===== config.mk =====
export PLATFORM = asap7
export DESIGN_NAME = seg7_scan_ctrl
export DESIGN_NICKNAME = d
export VERILOG_FILES = /design/src/rtl/seg7_scan_ctrl.sv
export SDC_FILE = /design/constraint.sdc
export NUM_CORES = 1
export LEC_CHECK = 0
export BUFFER_PORTS_ARGS = -buffer_cell BUFx2_ASAP7_75t_R
export CORE_ASPECT_RATIO = 1.75
export CORE_MARGIN = 1
export CORE_UTILIZATION = 64
export CORNER = BC
export DETAILED_ROUTE_END_ITERATION = 6
export PLACE_DENSITY = 0.87
export SYNTH_ARGS = -nofsm -noshare
export SYNTH_HDL_FRONTEND = slang
export SYNTH_SLANG_ARGS = --single-unit

===== constraint.sdc =====
# times in ps, capacitances in fF
create_clock -name CLK -period 610 [get_ports CLK]
set_input_delay 61 -clock CLK [delete_from_list [all_inputs] [get_ports CLK]]
set_output_delay 61 -clock CLK [all_outputs]
set_load 2 [all_outputs]

===== src/rtl/seg7_scan_ctrl.sv =====
// Multiplexed common-anode 7-segment controller: per-digit register file, refresh prescaler,
// per-digit blink, 8-level PWM brightness and a one-cycle ghost blank at every slot start.
module seg7_scan_ctrl #(
    parameter  int NUM_DIGITS = 4,
    parameter  int DIV_WIDTH  = 16,
    parameter  int BLINK_BIT  = 5,
    localparam int AW         = (NUM_DIGITS > 1) ? $clog2(NUM_DIGITS) : 1
) (
    input  logic                  CLK,
    input  logic                  Reset,
    input  logic                  disp_en,
    input  logic                  wr_en,
    input  logic [AW-1:0]         wr_addr,
    input  logic                  wr_raw,
    input  logic [6:0]            wr_data,
    input  logic                  wr_dp,
    input  logic [NUM_DIGITS-1:0] blink_mask,
    input  logic [2:0]            brightness,
    output logic [6:0]            displayCA,
    output logic                  displayDP,
    output logic [NUM_DIGITS-1:0] displayAN,
    output logic [AW-1:0]         scan_idx,
    output logic                  frame_done
);

    // Each entry is {raw, payload[6:0], dp}.
    logic [8:0]            digit_q [NUM_DIGITS];
    logic [DIV_WIDTH-1:0]  prescaler;
    logic [BLINK_BIT:0]    frame_cnt;

    logic                  tick;
    logic                  last_digit;
    logic [8:0]            sel;
    logic [6:0]            seg_next;
    logic                  lit;
    logic [NUM_DIGITS-1:0] an_next;

    function automatic logic [6:0] hex_decode(input logic [3:0] code);
        logic [6:0] seg;
        case (code)
            4'h0: seg = 7'b0000001;
            4'h1: seg = 7'b1001111;
            4'h2: seg = 7'b0010010;
            4'h3: seg = 7'b0000110;
            4'h4: seg = 7'b1001100;
            4'h5: seg = 7'b0100100;
            4'h6: seg = 7'b0100000;
            4'h7: seg = 7'b0001111;
            4'h8: seg = 7'b0000000;
            4'h9: seg = 7'b0000100;
            4'hA: seg = 7'b0001000;
            4'hB: seg = 7'b1100000;
            4'hC: seg = 7'b0110001;
            4'hD: seg = 7'b1000010;
            4'hE: seg = 7'b0110000;
            default: seg = 7'b0111000;
        endcase
        return seg;
    endfunction

    assign tick       = &prescaler;
    assign last_digit = (scan_idx == AW'(NUM_DIGITS - 1));
    assign sel        = digit_q[scan_idx];

    // Anode is lit only inside the PWM window, never on the first count of a slot, and not during blink-off.
    always_comb begin
        seg_next = sel[8] ? sel[7:1] : hex_decode(sel[4:1]);
        lit      = disp_en
                && (prescaler != '0)
                && (prescaler[DIV_WIDTH-1 -: 3] <= brightness)
                && !(blink_mask[scan_idx] && frame_cnt[BLINK_BIT]);
        an_next  = lit ? ~(NUM_DIGITS'(1) << scan_idx) : '1;
    end

    always_ff @(posedge CLK) begin
        if (Reset) begin
            prescaler  <= '0;
            frame_cnt  <= '0;
            scan_idx   <= '0;
            frame_done <= 1'b0;
        end else begin
            prescaler  <= prescaler + 1'b1;
            frame_done <= tick && last_digit;
            if (tick) begin
                if (last_digit) begin
                    scan_idx  <= '0;
                    frame_cnt <= frame_cnt + 1'b1;
                end else begin
                    scan_idx  <= scan_idx + 1'b1;
                end
            end
        end
    end

    always_ff @(posedge CLK) begin
        if (Reset) begin
            for (int i = 0; i < NUM_DIGITS; i++) begin
                digit_q[i] <= {1'b1, 7'h7F, 1'b0};
            end
        end else if (wr_en && (int'(wr_addr) < NUM_DIGITS)) begin
            digit_q[wr_addr] <= {wr_raw, wr_data, wr_dp};
        end
    end

    // Pins are a registered image of the current scan state, so they trail it by one cycle.
    always_ff @(posedge CLK) begin
        if (Reset) begin
            displayCA <= 7'h7F;
            displayDP <= 1'b1;
            displayAN <= '1;
        end else begin
            displayCA <= seg_next;
            displayDP <= ~sel[0];
            displayAN <= an_next;
        end
    end

endmodule


==> results of run 1 <==
## path summary, 6_finish.rpt
kind / to / slack, ps
max: displayCA[6] / 327
min: digit_q[2][6] / 27
max reg2reg: displayCA[6] / 327
min reg2reg: digit_q[3][7] / 37
## metrics by stage
| step | power, mW | util | instances |
|---|---|---|---|
| 4_1_cts | 0.393 | 0.732 | 510 |
| 2_1_floorplan | 0.227 | - | 393 |
| 3_3_place_gp | 0.233 | 0.701 | 494 |
| 5_1_grt | 0.400 | 0.732 | 510 |
| 3_5_place_dp | 0.233 | 0.701 | 494 |
| 6_report | 0.393 | 0.732 | 510 |
## metal layers
layer | global-route usage | up-vias
M7 | 0 | -
M2 | 0.150 | 1832
M3 | 0.224 | 154
M5 | 0.0508 | 0
M1 | - | 1411
M4 | 0.0308 | 48
M6 | 0 | 0
## flip-flops by register name (all words and copies together) (netlist names), named ones only
register	cells
displayCA	7
displayAN	4
prescaler	16
digit_q	36
frame_done	1
scan_idx	2
frame_cnt	6
displayDP	1
## final cells by class
class                      instances  area [sq um]
multi-input combinational        249          25.8
sequential                        75          21.9
fill                             420          21.0
timing repair buffer              37          2.71
tap                               86          2.51
clock buffer                      13          2.14
inverter                          47          2.06
clock inverter                     3         0.248
## report_power, final
| group | switching (mW) | internal [mW] | total (mW) |
|---|---|---|---|
| sequential | 0.00331 | 0.191 | 0.194 |
| clock | 0.0698 | 0.0965 | 0.166 |
| combinational | 0.0175 | 0.0148 | 0.0323 |
## synthesized netlist by cell type
cell                  count  area (sq um)
XOR2x2_ASAP7_75t_R        5         0.802
AO22x1_ASAP7_75t_R        1         0.131
BUFx6f_ASAP7_75t_R        2         0.292
OR4x1_ASAP7_75t_R        10          1.02
MAJx2_ASAP7_75t_R         2         0.262
OR4x2_ASAP7_75t_R         1         0.117
AO211x2_ASAP7_75t_R       2         0.467
AND3x2_ASAP7_75t_R        1         0.102
OR2x2_ASAP7_75t_R         7         0.612
DFFHQNx1_ASAP7_75t_R     75          21.9
OR3x4_ASAP7_75t_R         2         0.262
XNOR2x2_ASAP7_75t_R       2         0.321
AND4x2_ASAP7_75t_R        1         0.117
OR3x2_ASAP7_75t_R         2         0.204
OA211x2_ASAP7_75t_R      22          2.57
AO21x1_ASAP7_75t_R       10         0.875
AND2x2_ASAP7_75t_R       19          1.66
AND4x1_ASAP7_75t_R        5         0.510
BUFx3_ASAP7_75t_R         1        0.0875
AOI22x1_ASAP7_75t_R       8          1.17
AND3x1_ASAP7_75t_R       37          3.24
OR2x4_ASAP7_75t_R         2         0.233
NOR2x1_ASAP7_75t_R        6         0.525
AOI21x1_ASAP7_75t_R      16          1.87
INVx1_ASAP7_75t_R        47          2.06
OAI21x1_ASAP7_75t_R      15          1.75
BUFx2_ASAP7_75t_R        19          1.39
NAND2x1_ASAP7_75t_R      27          2.36
AO32x1_ASAP7_75t_R        1         0.117
AND5x1_ASAP7_75t_R        2         0.233
AO221x1_ASAP7_75t_R       4         0.583
OA21x2_ASAP7_75t_R       14          1.43
AOI211x1_ASAP7_75t_R      1         0.175
OR3x1_ASAP7_75t_R        24          2.10
## cells by family after synthesis
group	after synthesis
simple gates	146
compound gates	94
flops	75
buf+inv	69
xor+xnor	7
fa+ha+maj	2
## worst reg2reg max path: stages, from the launching register on
cell and delay [ps]:
DFFHQNx1_ASAP7_75t_R 107, INVx1_ASAP7_75t_R 56, AO211x2_ASAP7_75t_R 30, OA211x2_ASAP7_75t_R 30, OR4x1_ASAP7_75t_R 26, AND4x1_ASAP7_75t_R 15
OAI21x1_ASAP7_75t_R 9
==> results.md, run 1 <==
- On the worst path, the slowest cell contributes a delay of 107 ps.
- Broken down by cell family, the worst path's largest delay share belongs to flip-flops.
- The sum of negative setup slack is 0 ps.
- The number of global-route vias before repair came to 3,454.
- The data required time of the worst path is 646 ps.
- The worst setup path is of the reg2reg kind.
- The net count of the finished layout is 441.
- Dividing the detail-routed via count by the number of cells gives 6.75.
- The tightest min-delay check is of the in2reg type.
- After floorplanning, the core was sized to cover 78.4 sq um.
- For this block, the via count after detailed routing is 3,445.
- The first global-routing pass estimated 1.45 mm of wire.
- After detailed routing, no signal wire sits above M5.
- From synthesis to final layout, the design area changed by 11.4%.
- In this run the static leakage power is 37.5 nW.
- The number of hold buffers added after CTS was 0.
- The compound-gate portion of the synthesized area is 0.216.
- In this run the core area contains 43 standard-cell rows.
- Leaving out fill and tap cells, the most frequent cell in the layout is DFFHQNx1_ASAP7_75t_R.
- The critical path capture point type is a flop.
- The H-tree was split into 3 levels.
- The count of buffering cells on the critical path with inverters included is 1.
- The max capacitance violation total is 0.
- The proportion of synthesized chip area in sequential cells is 0.425.
- The critical path crosses 6 cells after its start point.
- Traced cell by cell, the critical path runs through INVx1 > AO211x2 > OA211x2 > OR4x1 > AND4x1 > OAI21x1.
- The basic-gate share of the synthesized area counting and, or, nand and nor cells is 0.258.
- The synthesized area per cell is 0.131 sq um.
- Across every metal layer, demand over resource in global routing totals 0.0945.
- The wire length per cell after detailed routing is 1.75 um.
- Wire segments on M4 add up to 59 um in the final route.
- Counting every sink on the clock net gives 75.
- In this run the tightest slew margin relative to its limit is 0.475.
- The mapped cell area is 51.5 sq um.
- Synthesis produced 393 cells.
- The number of search-and-repair iterations in the first detailed-routing pass is 4.
- Of the total synthesized cell area, the portion taken by XOR and XNOR cells is 0.0218.
- In this run the cell area measured after placement is 55.0 sq um.
- The worst slack at placement is 327 ps.
- The number of antenna diodes in the final layout is 0.
- Clock latency on the worst-skew pair, taken at its later pin, is 48 ps.
- Of the total synthesized cell area, the portion taken by full adders, half adders and majority gates is 0.00510.
- Of all nets on the critical path, the largest fanout is 29.
- After detailed routing, the number of remaining DRC violations is 0.
- The number of post-CTS setup repair buffers is 0.
- Counting along the longest clock path gives a buffer depth of 2.
- The clock tree root driver cell is BUFx4_ASAP7_75t_R.
- The post-synth net total is 415.
- The final global-route overflow total is 0.
- For this configuration, the core starts out at a cell density of 0.657.
- Of the cells placed in the final design, the portion with a size suffix greater than 1 is 0.318.
- Buffers placed on the I/O ports in this run total 36.
- The number of hold violations in the final report is 0.
- The final clock period utilization by the worst path is 0.464.
- The routed length on M3 is 512 um.
- The maximum operating frequency is 3530 MHz.
- The number of max-slew violations in the final report is 0.
- STA classifies the critical path startpoint as a flop.
- The worst-margin pin slew is 168 ps.
- Power spread over the standard cell area amounts to 6850 nW/um^2.
- The overall die area is 122 sq um.
- The largest net degree at the start of global routing is 48.
- Clock-pin slew was measured on the worst setup and hold paths at 19 ps.
- Across the routed clock network, the largest skew measured is 2.98 ps.
- In this run, post-CTS repair resized a total of 0 instances.
- The netlist uses 34 different library cells.
- Setup repair after global routing left no endpoint under its margin.
- Setup violations remaining at the end of the flow were counted as 0.
- The detailed router finished its first iteration with 60 violations.
- The worst register-to-register path has a depth of 6.
- On the final layout, the worst hold slack is 27.3 ps.
- The number of cells on the worst hold path is 2.
- TritonCTS built the clock tree.
- The final RePlAce weighted congestion is 0.598.
- In this run the remaining antenna-violating nets after routing total 0.
- The run finished with clean final reports.
- The maximum ir drop on the vdd rail is 2.59 mV.
- The worst setup margin is 327 ps.
- For this run, the number of Yosys warnings is 1.
- After routing the design area is 57.3 sq um.
- The startpoint of the most critical hold path is wr_data[5].
- In this run the vertical extent of the chip is 13.9 um.
- For the finished layout, the period the worst path requires is 283 ps.
- The highest-delay cell along the critical path is DFFHQNx1_ASAP7_75t_R.
- The register bit count reported by yosys is 75.
- Leaving out fill and tap cells, the most frequent cells in the layout are DFFHQNx1_ASAP7_75t_R (75), INVx1_ASAP7_75t_R (47), AND3x1_ASAP7_75t_R (37).
- The routed length on M2 is 273 um.
- The data arrival time of the worst path is 319 ps.
- The half-perimeter wire length of the detailed placement result is 669 um.
- For this design the top-level I/O count stands at 37.
- The die span in x is 8.78 um.
- The clock buffer count from CTS is 9.
- The wire length reported by the detailed router is 890 um.
- By area, the combinational part of the netlist is dominated by simple AND/OR/NAND/NOR gates.
Note: power is estimated with default switching activity, not from simulation.
==> run 2, diff against run 1 <==
- CORE_UTILIZATION: 64 -> 59
- PLACE_DENSITY: 0.87 -> 0.81
- clock period: 610 -> 270 ps (I/O delays scaled with it)
==> run 2 against run 1 <==
- fmax grew 17%
- total power increased by 140%
- global-route usage decreased by 0.22 points
- sequential cell count did not move
- clock-buffer cell count is 1 higher
- sequential share of layout area down 1.1 points
- utilization is 3.9 points lower
- critical path type unchanged
- largest power group unchanged
- highest routed layer unchanged
==> results.md, run 2 (synthesized netlist as in run 1, its figures left out) <==
- The die span in x is 9.06 um (+3.2%).
- Setup repair after global routing left no endpoint under its margin.
- The highest-delay cell along the critical path is DFFHQNx1_ASAP7_75t_R.
- Traced cell by cell, the critical path runs through OR4x2 > OR4x1 > OR3x1 > OR3x1 > XOR2x2 > AND2x2.
- The row count is 45 (+4.7%).
- The via count is 3,574 (+3.7%).
- The data required time of the worst path was 312 ps (-334 ps).
- The final cell utilization of the core is 0.692 (-0.0392).
- The worst-margin pin slew came to 94.4 ps (-73.5 ps).
- The largest stage delay on the critical path is 52 ps (-54 ps).
- The clock tree root driver cell is BUFx4_ASAP7_75t_R.
- The number of cells on the critical path is 6 (unchanged).
- The overall power of the completed layout is 0.924 mW (+140%).
- The share of cells above drive strength 1 was 0.345 (+0.0263).
- The number of filler cells placed in the layout came to 437 (+4.0%).
- The worst setup margin was 28.6 ps (-298 ps).
- The maximum operating frequency is 4140 MHz (+17%).
- The first-pass GRT wire length is 1.51 mm (+3.9%).
- The number of global-route vias before repair is 3,465 (+0.32%).
- The worst clock skew is 2.91 ps (-0.0730 ps).
- The count of nets after finishing is 458 (+3.9%).
- The multi-input combinational cell area is 25.8 sq um (unchanged).
- The detailed router's first-iteration violation count came to 68 (+13%).
- The maximum number of buffers from clock root to sink was 2 (unchanged).
- The sum of negative setup slack is 0 ps (unchanged).
- The number of cells on the worst reg-to-reg path is 6 (unchanged).
- The number of hold violations in the final report is 0 (unchanged).
- The reg-to-reg critical path startpoint is prescaler[0].
- The maximum ir drop on the vdd rail is 3.67 mV (+42%).
- The worst slew margin relative to its limit is 0.705 (+0.230).
- The final critical-path required period is 241 ps (-41.5 ps).
- The count of final setup violators came to 0 (unchanged).
- The register-to-register path setup slack came to 29 ps (-298 ps).
- The highest fanout seen on the critical path is 6 (-79%).
- The overall die height is 14.4 um (+3.6%).
- The end of the worst register-to-register path is frame_cnt[3].
- The total routing resource utilization after global routing is 0.0923 (-0.00218).
- The worst setup path is captured at a flop.
- The worst slack at placement is 26.6 ps (-300 ps).
- The largest registers in the layout are digit_q x36, prescaler x16, displayCA x7.
- The detail-routed via count per cell is 6.73 (-0.36%).
- The count of H-tree levels built during CTS was 3 (unchanged).
- The most numerous cell type found on the critical path is OR3x1_ASAP7_75t_R.
- The total power divided by cell area is 15,700 nW/um^2 (+130%).
- The area growth from synthesis to layout is 14.7%.
- The overall die area is 130 sq um (+6.9%).
- The top-level I/O count is 37 (unchanged).
- The commonest non-fill, non-tap cell in the layout is DFFHQNx1_ASAP7_75t_R.
- The max capacitance violation total is 0 (unchanged).
- The data arrival time of the worst path was 283 ps (-35 ps).
- The count of buffering cells on the critical path with inverters included was 0 (-1).
- The standby leakage power is 39.2 nW (+4.5%).
- STA classifies the critical path startpoint as a flop.
- The path class of the tightest hold or removal check is in2reg.
- The worst setup path is of the reg2reg kind.
- The sequential standard cell area is 21.9 sq um (unchanged).
- The later-pin clock latency in the skew report is 48 ps (about the same).
- The wire length reported by the detailed router is 929 um (+4.4%).
- TritonCTS built the clock tree.
- The critical path starts at prescaler[0].
- The number of antenna diodes is 0 (unchanged).
- The final clock period utilization by the worst path is 0.894 (+0.430).
- The number of search-and-repair iterations in the first detailed-routing pass is 4 (unchanged).
- The most critical setup path has its endpoint at frame_cnt[3].
- The half-perimeter wire length of the detailed placement result is 679 um (+1.5%).
- The number of flip-flops under the largest register name was 36 (unchanged).
- The total instance count after detailed placement is 506 (+2.4%).
- The total clock sinks is 75 (unchanged).
- The area of the core region is 85.3 sq um (+8.8%).
- The largest net degree at the start of global routing is 36 (-25%).
- The initial core utilization is 0.604 (-0.0534).
- The final RePlAce weighted congestion is 0.564 (-5.6%).
- The post-CTS clock slew at the launch and capture registers of the worst setup and hold paths is 19 ps (about the same).
- The number of max-slew violations in the final report is 0 (unchanged).
- Ranked by flip-flop count, first place goes to digit_q.
- The number of nets still failing antenna checks after routing is 0 (unchanged).
- The wire length per cell after detailed routing came to 1.75 um (+0.25%).
- The count of unresolved DRC violations after routing is 0 (unchanged).
- The final global-route overflow total is 0 (unchanged).
- The cell family contributing the most delay on the critical path is simple AND/OR/NAND/NOR gates.
- The clock buffer count from CTS is 9 (unchanged).
- The number of port buffers is 36 (unchanged).
- The count of placed standard cells in the final layout, fillers left out came to 531 (+4.1%).
- The number of gates resized after CTS is 0 (unchanged).
- The run finished with clean final reports.
- The startpoint identified for the worst hold timing path is wr_en.
- In the layout the commonest cells are DFFHQNx1_ASAP7_75t_R (75), INVx1_ASAP7_75t_R (47), BUFx2_ASAP7_75t_R (45).
## run 2: where the power goes
group          switching, mW  internal [mW]  leakage, nW
clock network          0.160          0.249         2.36
logic                 0.0407         0.0363         26.1
registers            0.00725          0.431         10.7
total                  0.208          0.716         39.2
## run 2: timing repair
item | in CTS | in global routing
setup buffers | 0 | 0
endpoints found under the hold margin | 24 | 0
hold buffers | 9 | 0
## run 2: worst min-delay path by stage
stage / depth (start not counted) / slack (ps) / endpoint
floorplan: 2 / 31 / digit_q[3][5]
global placement: 1 / 37 / digit_q[3][4]
detailed placement: 1 / 37 / digit_q[3][4]
CTS: 3 / 2 / digit_q[2][7]
global route: 3 / 3 / digit_q[2][7]
finish: 3 / 4 / digit_q[2][7]
## run 2: metrics by stage
step / hold slack [ps] / cell area, sq um
after detailed placement: 37.1 / 55.8
after global routing: 2.65 / 59.1
final: 3.72 / 59.1
after CTS: 2.43 / 59.1
after floorplan: 31.4 / 51.5
after global placement: 37.2 / 55.8
## run 2: layer usage
metal  GRT usage  part of all wire  routed length [um]  vias to the layer above
M1             -                 -                   -                     1445
M2         0.158              0.31                 291                     1883
M7             0                 0                   0                        -
M5        0.0493             0.052                  48                        0
M3         0.216              0.57                 526                      195
M6             0                 0                   0                        0
M4        0.0177             0.067                  62                       51
## run 2: area by class of cell
cell class              count  area share
repair buffers             54      0.0689
inverters                  47      0.0348
clock buffers              14      0.0417
clock inverters             2     0.00296
multi-input cells         249       0.437
flip-flops and latches     75       0.370
well taps                  90      0.0444
## run 2: worst min-delay path: stages
cell	delay, ps
BUFx2_ASAP7_75t_R	13
AO32x1_ASAP7_75t_R	17
INVx1_ASAP7_75t_R	5
==> run 3, diff against run 2 <==
- ABC_AREA: not set -> 1
- CORE_UTILIZATION: 59 -> 60
- PLACE_DENSITY: 0.81 -> 0.82
==> run 3 against run 2 <==
- first-iteration DRC count decreased by 1.5%
- total power is 9.7% lower
- worst hold slack worse by 2.7 ps
- combinational power rose by 15%
- clock power shrank 26%
- non-clock buffer count is 5 lower
- utilization shrank 0.36 points
- via count increased by 8.1%
==> results.md, run 3 <==
- The total power divided by cell area is 13,100 nW/um^2 (-16%).
- The synthesized area per cell is 0.130 sq um (-0.45%).
- The count of buffering cells on the critical path with inverters included was 1 (+1).
- The flow ran to the end, and the final reports show no timing, DRC or antenna violations.
- The final critical-path required period was 215 ps (-26.0 ps).
- The detailed router's first-iteration violation count is 67 (-1.5%).
- The count of final setup violators is 0 (unchanged).
- The count of nets after finishing was 506 (+10%).
- The post-CTS clock slew at the launch and capture registers of the worst setup and hold paths is 17 ps (-3 ps).
- The final RePlAce weighted congestion is 0.598 (+6.0%).
- The later-pin clock latency in the skew report was 47 ps (about the same).
- The number of post-CTS setup repair buffers is 0 (unchanged).
- TritonCTS built the clock tree.
- The dominant cell type by area after synthesis is DFFHQNx1_ASAP7_75t_R.
- The wire length per cell after detailed routing is 1.81 um (+3.7%).
- The highest fanout seen on the critical path was 17 (+11).
- The final global-route overflow total came to 0 (unchanged).
- The proportion of synthesized chip area in sequential cells is 0.385 (-0.0402).
- The multi-input combinational cell area came to 30.8 sq um (+19%).
- The via count is 3,864 (+8.1%).
- The number of cells on the critical path came to 7 (+1).
- The count of H-tree levels built during CTS is 3 (unchanged).
- The top-level I/O count is 37 (unchanged).
- The fraction of registers with async set/reset is 0 (unchanged).
- The row count is 47 (+4.4%).
- Walking the worst path, the cells encountered are BUFx3 > OAI21x1 > OAI22x1 > NAND2x1 > OAI21x1 > NAND2x1 > OAI21x1.
- The number of flip-flops under the largest register name is 36 (unchanged).
- The number of gates resized after CTS was 0 (unchanged).
- The number of search-and-repair iterations in the first detailed-routing pass was 4 (unchanged).
- The number of buffers inserted for hold repair after clock tree synthesis is 7 (-2).
- The worst slack at placement came to 56.9 ps (+30.2 ps).
- The start-to-end type of the worst setup path is reg2reg.
- On the critical path, the stage with the largest delay is an instance of DFFHQNx1_ASAP7_75t_R.
- Yosys instantiated no cell more often than DFFHQNx1_ASAP7_75t_R.
- The sum of negative setup slack came to 0 ps (unchanged).
- The standby leakage power is 39.4 nW (+0.63%).
- Setup repair after global routing left no endpoint under its margin.
- The maximum number of buffers from clock root to sink came to 2 (unchanged).
- The share of cells above drive strength 1 is 0.217 (-0.128).
- The number of max-slew violations in the final report was 0 (unchanged).
- The worst clock skew is 2.88 ps (-0.0278 ps).
- The commonest cells after synthesis are DFFHQNx1_ASAP7_75t_R (75), INVx1_ASAP7_75t_R (57), NOR2x1_ASAP7_75t_R (51).
- The number of antenna diodes is 0 (unchanged).
- The number of cells on the worst reg-to-reg path is 7 (+1).
- The distinct cell type count after synthesis is 32 (-5.9%).
- The detail-routed via count per cell was 6.63 (-1.5%).
- The cell that appears most often on the critical path is OAI21x1_ASAP7_75t_R.
- Among cell families on the critical path, the largest total delay comes from compound AO/OA/AOI/OAI gates.
- The largest net degree at the start of global routing was 20 (-44%).
- The sequential standard cell area is 21.9 sq um (unchanged).
- The count of unresolved DRC violations after routing came to 0 (unchanged).
- In the layout the commonest cells are DFFHQNx1_ASAP7_75t_R (75), INVx1_ASAP7_75t_R (57), NOR2x1_ASAP7_75t_R (51).
- The data required time of the worst path is 308 ps (-4 ps).
- The largest register by flop count is digit_q.
- The initial core utilization was 0.615 (+0.0111).
- The final clock period utilization by the worst path is 0.798 (-0.0964).
- The number of port buffers came to 36 (unchanged).
- The largest stage delay on the critical path is 60 ps (+8 ps).
- The total routing resource utilization after global routing is 0.0982 (+0.00590).
- The number of filler cells placed in the layout is 514 (+18%).
- The mapped cell area is 56.9 sq um (+10%).
- The post-synth net total is 458 (+10%).
- The count of yosys warnings during synthesis is 1 (unchanged).
- The die span in x came to 9.36 um (+3.3%).
- The wire length reported by the detailed router was 1.06 mm (+14%).
- The largest registers in the layout are digit_q x36, prescaler x16, displayCA x7.
- The path class of the tightest hold or removal check is in2reg.
- The worst-margin pin slew is 96.8 ps (+2.44 ps).
- The first-pass GRT wire length is 1.74 mm (+15%).
- The clock tree root driver cell is BUFx4_ASAP7_75t_R.
- The most used flip-flop cell after synthesis is DFFHQNx1_ASAP7_75t_R.
- The half-perimeter wire length of the detailed placement result is 806 um (+19%).
- The share of Yosys cell area claimed by the top area cell type is 0.385 (-0.0402).
- The maximum operating frequency is 4640 MHz (+12%).
- The library cell used most frequently in the layout, excluding fill and tap cells, is DFFHQNx1_ASAP7_75t_R.
- The number of nets still failing antenna checks after routing is 0 (unchanged).
- The number of global-route vias before repair is 3,809 (+9.9%).
- The register bit count reported by yosys came to 75 (unchanged).
- The worst slew margin relative to its limit is 0.698 (-0.00761).
- The area of the core region was 92.5 sq um (+8.5%).
- The clock buffer count from CTS is 9 (unchanged).
- The worst setup margin is 54.6 ps (+26.0 ps).
- The overall die area is 139 sq um (+7.0%).
- Compared with the post-synthesis result, the final layout area differs by 12.0%.
- By area the synthesized netlist is led by DFFHQNx1_ASAP7_75t_R (38%), NOR2x1_ASAP7_75t_R (7.8%), AOI21x1_ASAP7_75t_R (6.6%), OAI21x1_ASAP7_75t_R (6.4%), NAND2x1_ASAP7_75t_R (6.0%).
- The maximum ir drop on the vdd rail was 4.22 mV (+15%).
- The gate count after technology mapping was 436 (+11%).
- The element type at the critical path start is a flop.
- The number of cells on the worst hold path is 3 (unchanged).
- The data arrival time of the worst path is 253 ps (-31 ps).
- The overall die height is 14.9 um (+3.6%).
- The total clock sinks came to 75 (unchanged).
- The number of hold violations in the final report is 0 (unchanged).
- The max capacitance violation total is 0 (unchanged).
- The critical path capture point type is a flop.
[run 3: power by group]
part           switching (mW)  total (mW)  internal [mW]
clock                   0.151       0.304          0.153
combinational          0.0541      0.0882         0.0340
sequential            0.00993       0.443          0.433
[run 3: stage by stage]
stage	instance area [sq um]	utilization	hold WS (ps)	power [mW]	instances
after CTS	63.7	0.688	0.0639	0.837	582
after global routing	63.7	0.689	0.276	0.852	583
final	63.7	0.689	1.05	0.835	583
after detailed placement	61.3	0.663	34.9	0.544	559
after global placement	61.3	0.663	34.8	0.543	559
after floorplan	56.9	-	31.4	0.525	436
[run 3: worst register-to-register path: stages, from the launching register on]
cell and delay, ps:
DFFHQNx1_ASAP7_75t_R 60, BUFx3_ASAP7_75t_R 36, OAI21x1_ASAP7_75t_R 18, OAI22x1_ASAP7_75t_R 38, NAND2x1_ASAP7_75t_R 20, OAI21x1_ASAP7_75t_R 14, NAND2x1_ASAP7_75t_R 10, OAI21x1_ASAP7_75t_R 11
[run 3: cells by family (layout without fill, tap and decap cells)]
group                  after synthesis  in the layout  synth area share
AO/OA/AOI/OAI                      127            127             0.258
XOR/XNOR                             4              4            0.0113
buffers and inverters               72            125            0.0746
AND/OR/NAND/NOR                    158            158             0.272
flip-flops                          75             75             0.385
[run 3: layout make-up]
type                    instances  area share
multi-input cells             289       0.483
flip-flops and latches         75       0.343
clock inverters                 3     0.00343
inverters                      60      0.0451
clock buffers                  13      0.0254
repair buffers                 49      0.0572
well taps                      94      0.0430
[run 3: final timing paths]
check	slack, ps	from	end
worst min register to register	35	digit_q[2][5]	digit_q[2][5]
worst max register to register	55	flop	displayCA[0]
worst min-delay path	1	wr_data[2]	digit_q[0][3]
worst max-delay path	55	flop	displayCA[0]
[run 3: layer usage]
metal / wire [um] / GRT usage
M6: 0 / 0
M7: 0 / 0
M3: 621 / 0.230
M2: 330 / 0.171
M4: 54 / 0.0271
M5: 52 / 0.0421
